--- config.mk ---
export PLATFORM = ihp-sg13g2
export DESIGN_NAME = daq_packetizer
export DESIGN_NICKNAME = d
export VERILOG_FILES = /design/src/rtl/daq_packetizer_pkg.sv /design/src/rtl/daq_byte_fifo.sv /design/src/rtl/daq_packetizer.sv
export SDC_FILE = /design/constraint.sdc
export NUM_CORES = 1
export LEC_CHECK = 0
export ABC_AREA = 1
export BUFFER_PORTS_ARGS = -buffer_cell sg13g2_buf_2
export CELL_PAD_IN_SITES_DETAIL_PLACEMENT = 1
export CELL_PAD_IN_SITES_GLOBAL_PLACEMENT = 1
export CORE_ASPECT_RATIO = 1.25
export CORE_UTILIZATION = 46
export CTS_CLUSTER_DIAMETER = 200
export DETAILED_ROUTE_END_ITERATION = 10
export PLACE_DENSITY_LB_ADDON = 0.12
export SKIP_LAST_GASP = 1
export SYNTH_ARGS = -nofsm -noshare
export SYNTH_HDL_FRONTEND = slang
export SYNTH_HIERARCHICAL = 1
export SYNTH_SLANG_ARGS = --single-unit
--- constraint.sdc ---
create_clock -name clk_i -period 1.5 [get_ports clk_i]
set_input_delay 0.075 -clock clk_i [delete_from_list [all_inputs] [get_ports clk_i]]
set_output_delay 0.075 -clock clk_i [all_outputs]
set_load 0.01 [all_outputs]
--- src/rtl/daq_packetizer_pkg.sv ---
// Shared constants, FSM state type and packet word builder for the DAQ packetizer.
package daq_packetizer_pkg;

  localparam logic [7:0]  HDR       = 8'hA5;
  localparam int unsigned PKT_WORDS = 11;
  localparam int unsigned PKT_BYTES = 22;
  localparam int unsigned MAX_OS    = 6;

  typedef enum logic {IDLE, SEND} state_t;

  // Word idx of a packet; idx 10 is the XOR of words 1..9.
  function automatic logic [15:0] pkt_word(input logic [3:0]  idx,
                                           input logic [2:0]  os,
                                           input logic [15:0] cnt);
    logic [15:0] w;
    logic [15:0] csum;
    logic [3:0]  k;
    csum = cnt;
    for (int unsigned j = 0; j < 8; j++) begin
      csum ^= {j[2:0], cnt[12:0]};
    end
    k = idx - 4'd2;
    case (idx)
      4'd0:    w = {HDR, 5'b0, os};
      4'd1:    w = cnt;
      4'd10:   w = csum;
      default: w = {k[2:0], cnt[12:0]};
    endcase
    return w;
  endfunction

endpackage

--- src/rtl/daq_byte_fifo.sv ---
// Single-clock show-ahead byte FIFO with free-space output.
module daq_byte_fifo #(
  parameter int unsigned FIFO_DEPTH = 64
) (
  input  logic                        clk_i,
  input  logic                        rst_ni,
  input  logic                        push_i,
  input  logic [7:0]                  push_data_i,
  input  logic                        pop_i,
  output logic                        empty_o,
  output logic [7:0]                  data_o,
  output logic [$clog2(FIFO_DEPTH):0] free_o
);

  localparam int unsigned  AW      = $clog2(FIFO_DEPTH);
  localparam logic [AW:0]  DEPTH_L = FIFO_DEPTH[AW:0];

  logic [7:0]    mem_q [FIFO_DEPTH];
  logic [AW-1:0] wr_ptr_q, rd_ptr_q;
  logic [AW:0]   count_q, count_d;
  logic [7:0]    last_q;
  logic          do_push, do_pop;

  assign empty_o = (count_q == '0);
  assign do_pop  = pop_i && !empty_o;
  assign do_push = push_i && ((count_q != DEPTH_L) || do_pop);
  assign free_o  = DEPTH_L - count_q;
  // When empty, keep presenting the last byte popped (0 after reset).
  assign data_o  = empty_o ? last_q : mem_q[rd_ptr_q];

  always_comb begin
    count_d = count_q;
    case ({do_push, do_pop})
      2'b10:   count_d = count_q + 1'b1;
      2'b01:   count_d = count_q - 1'b1;
      default: count_d = count_q;
    endcase
  end

  always_ff @(posedge clk_i) begin
    if (do_push) mem_q[wr_ptr_q] <= push_data_i;
  end

  always_ff @(posedge clk_i or negedge rst_ni) begin
    if (!rst_ni) begin
      wr_ptr_q <= '0;
      rd_ptr_q <= '0;
      count_q  <= '0;
      last_q   <= '0;
    end else begin
      count_q <= count_d;
      if (do_push) wr_ptr_q <= wr_ptr_q + 1'b1;
      if (do_pop) begin
        rd_ptr_q <= rd_ptr_q + 1'b1;
        last_q   <= mem_q[rd_ptr_q];
      end
    end
  end

endmodule

--- src/rtl/daq_packetizer.sv ---
// DAQ packet generator: periodic 11-word packets on db_o plus a big-endian byte copy in a FIFO.
module daq_packetizer
  import daq_packetizer_pkg::*;
#(
  parameter int unsigned BASE_PERIOD = 1000,
  parameter int unsigned FIFO_DEPTH  = 64
) (
  input  logic        clk_i,
  input  logic        reset_i,
  input  logic [2:0]  os_sel_i,
  input  logic        en_i,
  output logic [15:0] db_o,
  output logic        rdreq_o,
  output logic        wrclk_o,
  output logic        fifo_out_empty,
  input  logic        fifo_out_req,
  output logic [7:0]  fifo_out_data
);

  localparam int unsigned   TW    = $clog2(BASE_PERIOD << MAX_OS) + 1;
  localparam int unsigned   FAW   = $clog2(FIFO_DEPTH);
  localparam logic [TW-1:0] BASE  = BASE_PERIOD[TW-1:0];
  localparam logic [TW-1:0] ONE   = 1;
  localparam logic [FAW:0]  NEED  = PKT_BYTES[FAW:0];
  localparam logic [3:0]    LAST  = PKT_WORDS[3:0] - 4'd1;
  localparam logic [2:0]    OSMAX = MAX_OS[2:0];

  state_t        state_q, state_d;
  logic [TW-1:0] timer_q, timer_d;
  logic [TW-1:0] period_m1;
  logic [15:0]   cnt_q, cnt_d;
  logic [15:0]   cnt_lat_q, cnt_lat_d;
  logic [2:0]    os_q, os_d;
  logic [2:0]    os_clamp;
  logic [3:0]    widx_q, widx_d;
  logic          phase_q, phase_d;
  logic [15:0]   db_q, db_d;
  logic          trigger;
  logic [FAW:0]  fifo_free;
  logic [7:0]    push_byte;

  assign os_clamp  = (os_sel_i > OSMAX) ? OSMAX : os_sel_i;
  assign period_m1 = (BASE << os_q) - ONE;
  assign trigger   = en_i && (timer_q == '0) && (state_q == IDLE);

  always_comb begin
    state_d   = state_q;
    timer_d   = timer_q;
    cnt_d     = cnt_q;
    cnt_lat_d = cnt_lat_q;
    os_d      = os_q;
    widx_d    = widx_q;
    phase_d   = phase_q;
    db_d      = db_q;

    if (en_i) timer_d = (timer_q == period_m1) ? '0 : timer_q + ONE;

    // Skipped packets still consume a counter value and latch os_sel.
    if (trigger) begin
      os_d  = os_clamp;
      cnt_d = cnt_q + 16'd1;
      if (fifo_free >= NEED) begin
        state_d   = SEND;
        cnt_lat_d = cnt_q;
        widx_d    = '0;
        phase_d   = 1'b0;
        db_d      = pkt_word(4'd0, os_clamp, cnt_q);
      end
    end

    if (state_q == SEND) begin
      phase_d = ~phase_q;
      if (phase_q) begin
        if (widx_q == LAST) begin
          state_d = IDLE;
        end else begin
          widx_d = widx_q + 4'd1;
          db_d   = pkt_word(widx_q + 4'd1, os_q, cnt_lat_q);
        end
      end
    end
  end

  always_ff @(posedge clk_i or negedge reset_i) begin
    if (!reset_i) begin
      state_q   <= IDLE;
      timer_q   <= '0;
      cnt_q     <= '0;
      cnt_lat_q <= '0;
      os_q      <= '0;
      widx_q    <= '0;
      phase_q   <= 1'b0;
      db_q      <= '0;
    end else begin
      state_q   <= state_d;
      timer_q   <= timer_d;
      cnt_q     <= cnt_d;
      cnt_lat_q <= cnt_lat_d;
      os_q      <= os_d;
      widx_q    <= widx_d;
      phase_q   <= phase_d;
      db_q      <= db_d;
    end
  end

  assign db_o      = db_q;
  assign rdreq_o   = (state_q == SEND);
  assign wrclk_o   = (state_q == SEND) && phase_q;
  assign push_byte = phase_q ? db_q[7:0] : db_q[15:8];

  daq_byte_fifo #(
    .FIFO_DEPTH(FIFO_DEPTH)
  ) u_fifo (
    .clk_i      (clk_i),
    .rst_ni     (reset_i),
    .push_i     (rdreq_o),
    .push_data_i(push_byte),
    .pop_i      (fifo_out_req),
    .empty_o    (fifo_out_empty),
    .data_o     (fifo_out_data),
    .free_o     (fifo_free)
  );

endmodule

; Yosys cells after proc, flatten, opt, wreduce, memory -nomap -nowiden
; Memory sizes are Yosys's and may differ from the RTL's.
; Cells that the tools add are included.
; Widths: inputs -> output; s select.
[op_classes]
addsub = 10
magnitude_cmp = 2
n_eq_ne = 7
shifts = 1
muxes = 26
bitwise_logic = 10
n_reduce_logical = 15
[op_table]
columns = cell, n
row1 = $mux 16, 5
row2 = $xor 16x16->16, 4
row3 = $pmux 16 s3, 1
row4 = $xor 16x15->16, 2
row5 = $mux 4, 5
row6 = $add 17x1->17 const B, 1
row7 = $eq 17x17->1, 1
row8 = $logic_not 17->1, 1
row9 = $mux 17, 1
row10 = $shl 10x3->17 const A, 1
row11 = $sub 17x1->17 const B, 1
row12 = $add 16x1->16 const B, 1
row13 = $mux 8, 2
row14 = $xor 16x13->16, 1
row15 = $xor 16x14->16, 1
row16 = $pmux 7 s2, 1
row17 = $add 6x1->6 const B, 2
row18 = $mux 1, 10
row19 = $eq 4x4->1 const B, 2
row20 = $add 7x1->7 const B, 1
row21 = $ge 7x5->1 const B, 1
row22 = $logic_not 7->1, 1
row23 = $ne 7x7->1 const B, 1
row24 = $sub 7x1->7 const B, 1
row25 = other kinds (15), 23
[totals]
regBits = 101
ramBits = 512
output_inout_bits = 27
mem_count = 1
[memory_table]
columns = name, words, width, read_ports, rd_clocked_by_memory_dff, write_ports, line_no
row1 = u_fifo.mem_q, 64, 8, 1, 0, 1, daq_byte_fifo.sv:18  ; logic [7:0] mem_q [FIFO_DEPTH];

; Longest topological paths before layout
[logic_depth]
depth_word = 12
depth_mapped = 17
ltp_nobuf = 14

; Hierarchy
; The synthesis kept the hierarchy.
[by_module_without_submodules]
columns = mod, n_inst, cells_per_inst, area_per_inst_um2, seq_area_each_um2
row1 = daq_byte_fifo, 1, 2957, 48162.7, 26405.0
row2 = daq_packetizer, 1, 444, 6821.9, 3625.2

; Worst setup path after synthesis
; No wires, ideal clock.
[synth_path]
path_type = reg2reg
startpoint = register u_fifo.count_q[1]
endpoint = register db_q[2], in the netlist db_o[2]
setup_time_ns = 0.125
arrival_ns = 1.320
required_ns = 1.375
path_slack_ns = 0.055
stages_incl_launch_ff = 14
path_buffers = 3
synth_period_minus_slack_ns = 1.445
cell_sequence = dfrbpq_1 > buf_2 > inv_1 > nand2_1 > nor3_1 > xnor2_1 > inv_1 > o21ai_1 > nor2b_1 > buf_1 > nor2_1 > buf_1 > nand2_1 > nand3_1
[synth_via]
elab_chain_len = 7
[synth_rtl]
columns = element, line_no
row1 = from (decl), daq_byte_fifo.sv:20  ; logic [AW:0] count_q, count_d;
row2 = from (signal assigned), daq_byte_fifo.sv:51  ; count_q <= count_d;
row3 = $sub 7x7->7 *, daq_byte_fifo.sv:27  ; assign free_o = DEPTH_L - count_q;
row4 = via fifo_free[4], daq_packetizer.sv:39  ; logic [FAW:0] fifo_free;
row5 = $ge 7x5->1 *, daq_packetizer.sv:62  ; if (fifo_free >= NEED) begin
row6 = $mux 16 *, daq_packetizer.sv:62
row7 = $mux 16 *, daq_packetizer.sv:59  ; if (trigger) begin
row8 = $mux 16, daq_packetizer.sv:74  ; if (widx_q == LAST) begin
row9 = $mux 16, daq_packetizer.sv:73  ; if (phase_q) begin
row10 = $mux 16 *, daq_packetizer.sv:71  ; if (state_q == SEND) begin
row11 = to (signal assigned), daq_packetizer.sv:93  ; db_q <= '0;
row12 = to (signal assigned), daq_packetizer.sv:102  ; db_q <= db_d;
row13 = to (decl), daq_packetizer.sv:37  ; logic [15:0] db_q, db_d;
; The timed path passes the listed nets; every way through them passes the cells marked *.
; A chain may end at the register's enable or synchronous reset.

; Worst setup path in the final report
[layout_path]
startpoint = register u_fifo.rd_ptr_q[0]
endpoint = output port fifo_out_data[0]
[layout_via]
elab_chain_len = 2
[layout_rtl]
columns = element, line_no
row1 = from (decl), daq_byte_fifo.sv:19  ; logic [AW-1:0] wr_ptr_q, rd_ptr_q;
row2 = from (signal assigned), daq_byte_fifo.sv:54  ; rd_ptr_q <= rd_ptr_q + 1'b1;
row3 = $mem_v2 64x8, -
row4 = $mux 8, daq_byte_fifo.sv:29  ; assign data_o = empty_o ? last_q : mem_q[rd_ptr_q];
row5 = to (decl), daq_packetizer.sv:17  ; output logic [7:0] fifo_out_data
; No other way between the ends.

==> flow_metrics.env <==
export IMPL_outcome="finished with violations"
export IMPL_violations="fanout limit, setup timing"
export IMPL_crit_required_ns=1.42
export IMPL_gp_congestion=0.496
export IMPL_hpwlAfterDp_mm=105
export IMPL_io_buffers=33
export IMPL_grt_max_degree=17
export IMPL_critPathSlowestCell="dfrbpq_2"
export IMPL_crit_type="reg2out"
export IMPL_clock_path_buffers=3
export IMPL_vias_per_cell=6.07
export IMPL_n_antenna_cell=0
export IMPL_clock_latency_ns=0.36
export IMPL_holdCritPathClass="in2reg"
export IMPL_htree_num_levels=4
export IMPL_min_period_ns=2.07
export IMPL_gr_total_overflow=0
export IMPL_hold_viol=0
export IMPL_final_common_cell="dfrbpq_1"
export IMPL_final_cells=4552
export IMPL_holdWs_ns=0.225
export IMPL_fmax_mhz=483
export IMPL_power_density_mw_per_mm2=718
export IMPL_post_route_period_util_pct=138
export IMPL_place_area_sq_mm=0.0629
export IMPL_ios=34
export IMPL_drt_initial_drc_count=1530
export IMPL_synthToLayoutAreaGrowth_pct=32.6
export IMPL_core_area_sq_mm=0.118
export IMPL_synth_avg_cell_area_sq_um=16.2
export IMPL_yosysWarnings=4
export IMPL_grt_use_total_pct=12.2
export IMPL_cp_start_kind="flop"
export IMPL_slew_limit_headroom_pct=87.5
export IMPL_antenna_found_initial=0
export IMPL_stdcell_area_sq_mm=0.0729
export IMPL_maxCapViolCount=0
export IMPL_drc=0
export IMPL_setup_viol=573
export IMPL_die_x_um=344
export IMPL_cpMostUsedCell="nand2_2"
export IMPL_nWellTaps=0
export IMPL_avgRoutedWirePerCell_um=31.4
export IMPL_cts_root_buf="buf_16"
export IMPL_final_cell_mix="606 x dfrbpq_1, 602 x o21ai_1, 574 x nand2_1"
export IMPL_die_h_um=422
export IMPL_ant_nets=0
export IMPL_numClockSinks=613
export IMPL_grt_pass1_wl_mm=207
export IMPL_dieArea_sq_mm=0.145
export IMPL_endpoint_kind="primary output"
export IMPL_crit_path_max_incr_delay_ns=0.25
export IMPL_routed_wl_mm=143
export IMPL_drt_first_pass_iters=4
export IMPL_fp_row_count=101
export IMPL_clk_pin_slew_ns=0.02
export IMPL_cts_buffers=94
export IMPL_clock_skew_ns=0.0319
export IMPL_crit_path_max_fanout=8
export IMPL_ir_worst_vdd_v=0.0163
export IMPL_setup_slack_ns=-0.569
export IMPL_synth_cells=3400
export IMPL_vias=27609
export IMPL_finalPower_uw=52400
export IMPL_crit_chain="nor2_2, buf_8, buf_16, buf_16, a22oi_1, a21oi_2, o21ai_1, nand3_1, buf_4, nand3_1, nand2_2, nand2_2, nand2_2, buf_8"
export IMPL_fin_nets=4557
export IMPL_worst_pin_slew_ns=0.313
export IMPL_drv_fanout=1
export IMPL_cts_tree="done"
export IMPL_start_util_pct=46.7
export IMPL_arrival_ns=1.99
export IMPL_rsz0062_at_grt="yes"
export IMPL_grt_pass1_vias=27768
export IMPL_layout_drive_gt1_share_pct=20.2
export IMPL_syn_area_sq_mm=0.0550
export IMPL_placedCellCount=4305
export IMPL_power_leakage_uw=2.90
export IMPL_drv_slew=0
## state kept, by name, summed over array words and instances (netlist names)
| signal | flops |
|---|---|
| rdreq_o | 1 |
| phase_q | 1 |
| timer_q | 17 |
| cnt_q | 16 |
| u_fifo/wr_ptr_q | 6 |
| cnt_lat_q | 16 |
| u_fifo/last_q | 8 |
| db_o | 16 |
| u_fifo/rd_ptr_q | 6 |
| u_fifo/count_q | 7 |
| u_fifo/mem_q | 512 |
| os_q | 3 |
| widx_q | 4 |
## per-layer routing
metal / share of wire (%) / wire [um] / vias to the layer above / GRT usage, %
Metal4: 4.3 / 6070 / 4 / 0.305
Metal5: 0.042 / 60 / - / 0
Metal2: 58 / 82200 / 13179 / 32.6
Metal3: 38 / 54500 / 763 / 17.5
Metal1: - / - / 13663 / -
## layout make-up
type / instances / area (sq um)
fill: 7517 / 44900
sequential: 613 / 30000
tie: 512 / 3720
clock buffer: 98 / 4420
timing repair buffer: 867 / 12700
inverter: 113 / 706
multi-input combinational: 2349 / 21300
## path summary, 6_finish.rpt
path,to,slack (ns),from,cells past startpoint
min in group asynchronous,db_o[11],0.40,reset_i,2
max in group asynchronous,cnt_q[8],0.63,reset_i,4
min reg2reg,u_fifo/mem_q[41][1],0.28,u_fifo/mem_q[41][1],2
max reg2reg,u_fifo/last_q[0],-0.45,u_fifo/rd_ptr_q[0],17
max,fifo_out_data[0],-0.57,u_fifo/rd_ptr_q[0],14
min,u_fifo/last_q[4],0.22,fifo_out_req,6
## worst max-delay path: cells and delay by family, from the launching register on
kind,cells,cell delay [ns]
DFF,1,0.25
AOI/OAI and AO/OA,3,0.46
buffers and inverters,5,0.45
and+or+nand+nor,6,0.49
## repair_timing
item | CTS | global route
hold buffers | 5 | 0
setup endpoints to repair | 541 | 606
setup buffers | 49 | 135
pin swaps | 61 | 86
gates resized for setup | 162 | 522
endpoints found under the hold margin | 10 | 0
## metrics by stage
stage	util, %	TNS, ns	worst slack, ns
after global placement	53.3	-48.07	-0.368
after detailed placement	53.4	-68.24	-0.536
after CTS	58.4	-40.10	-0.612
after floorplan	-	0	0.0550
final	61.9	-53.22	-0.569
after global routing	61.9	-125.93	-0.792
## power by group
group	internal [uW]	switching, uW	total, uW
clock network	9440	4980	14400
registers	22900	418	23300
logic	6390	8240	14600
total	38700	13600	52400
Note: power is estimated with default switching activity, not from simulation.
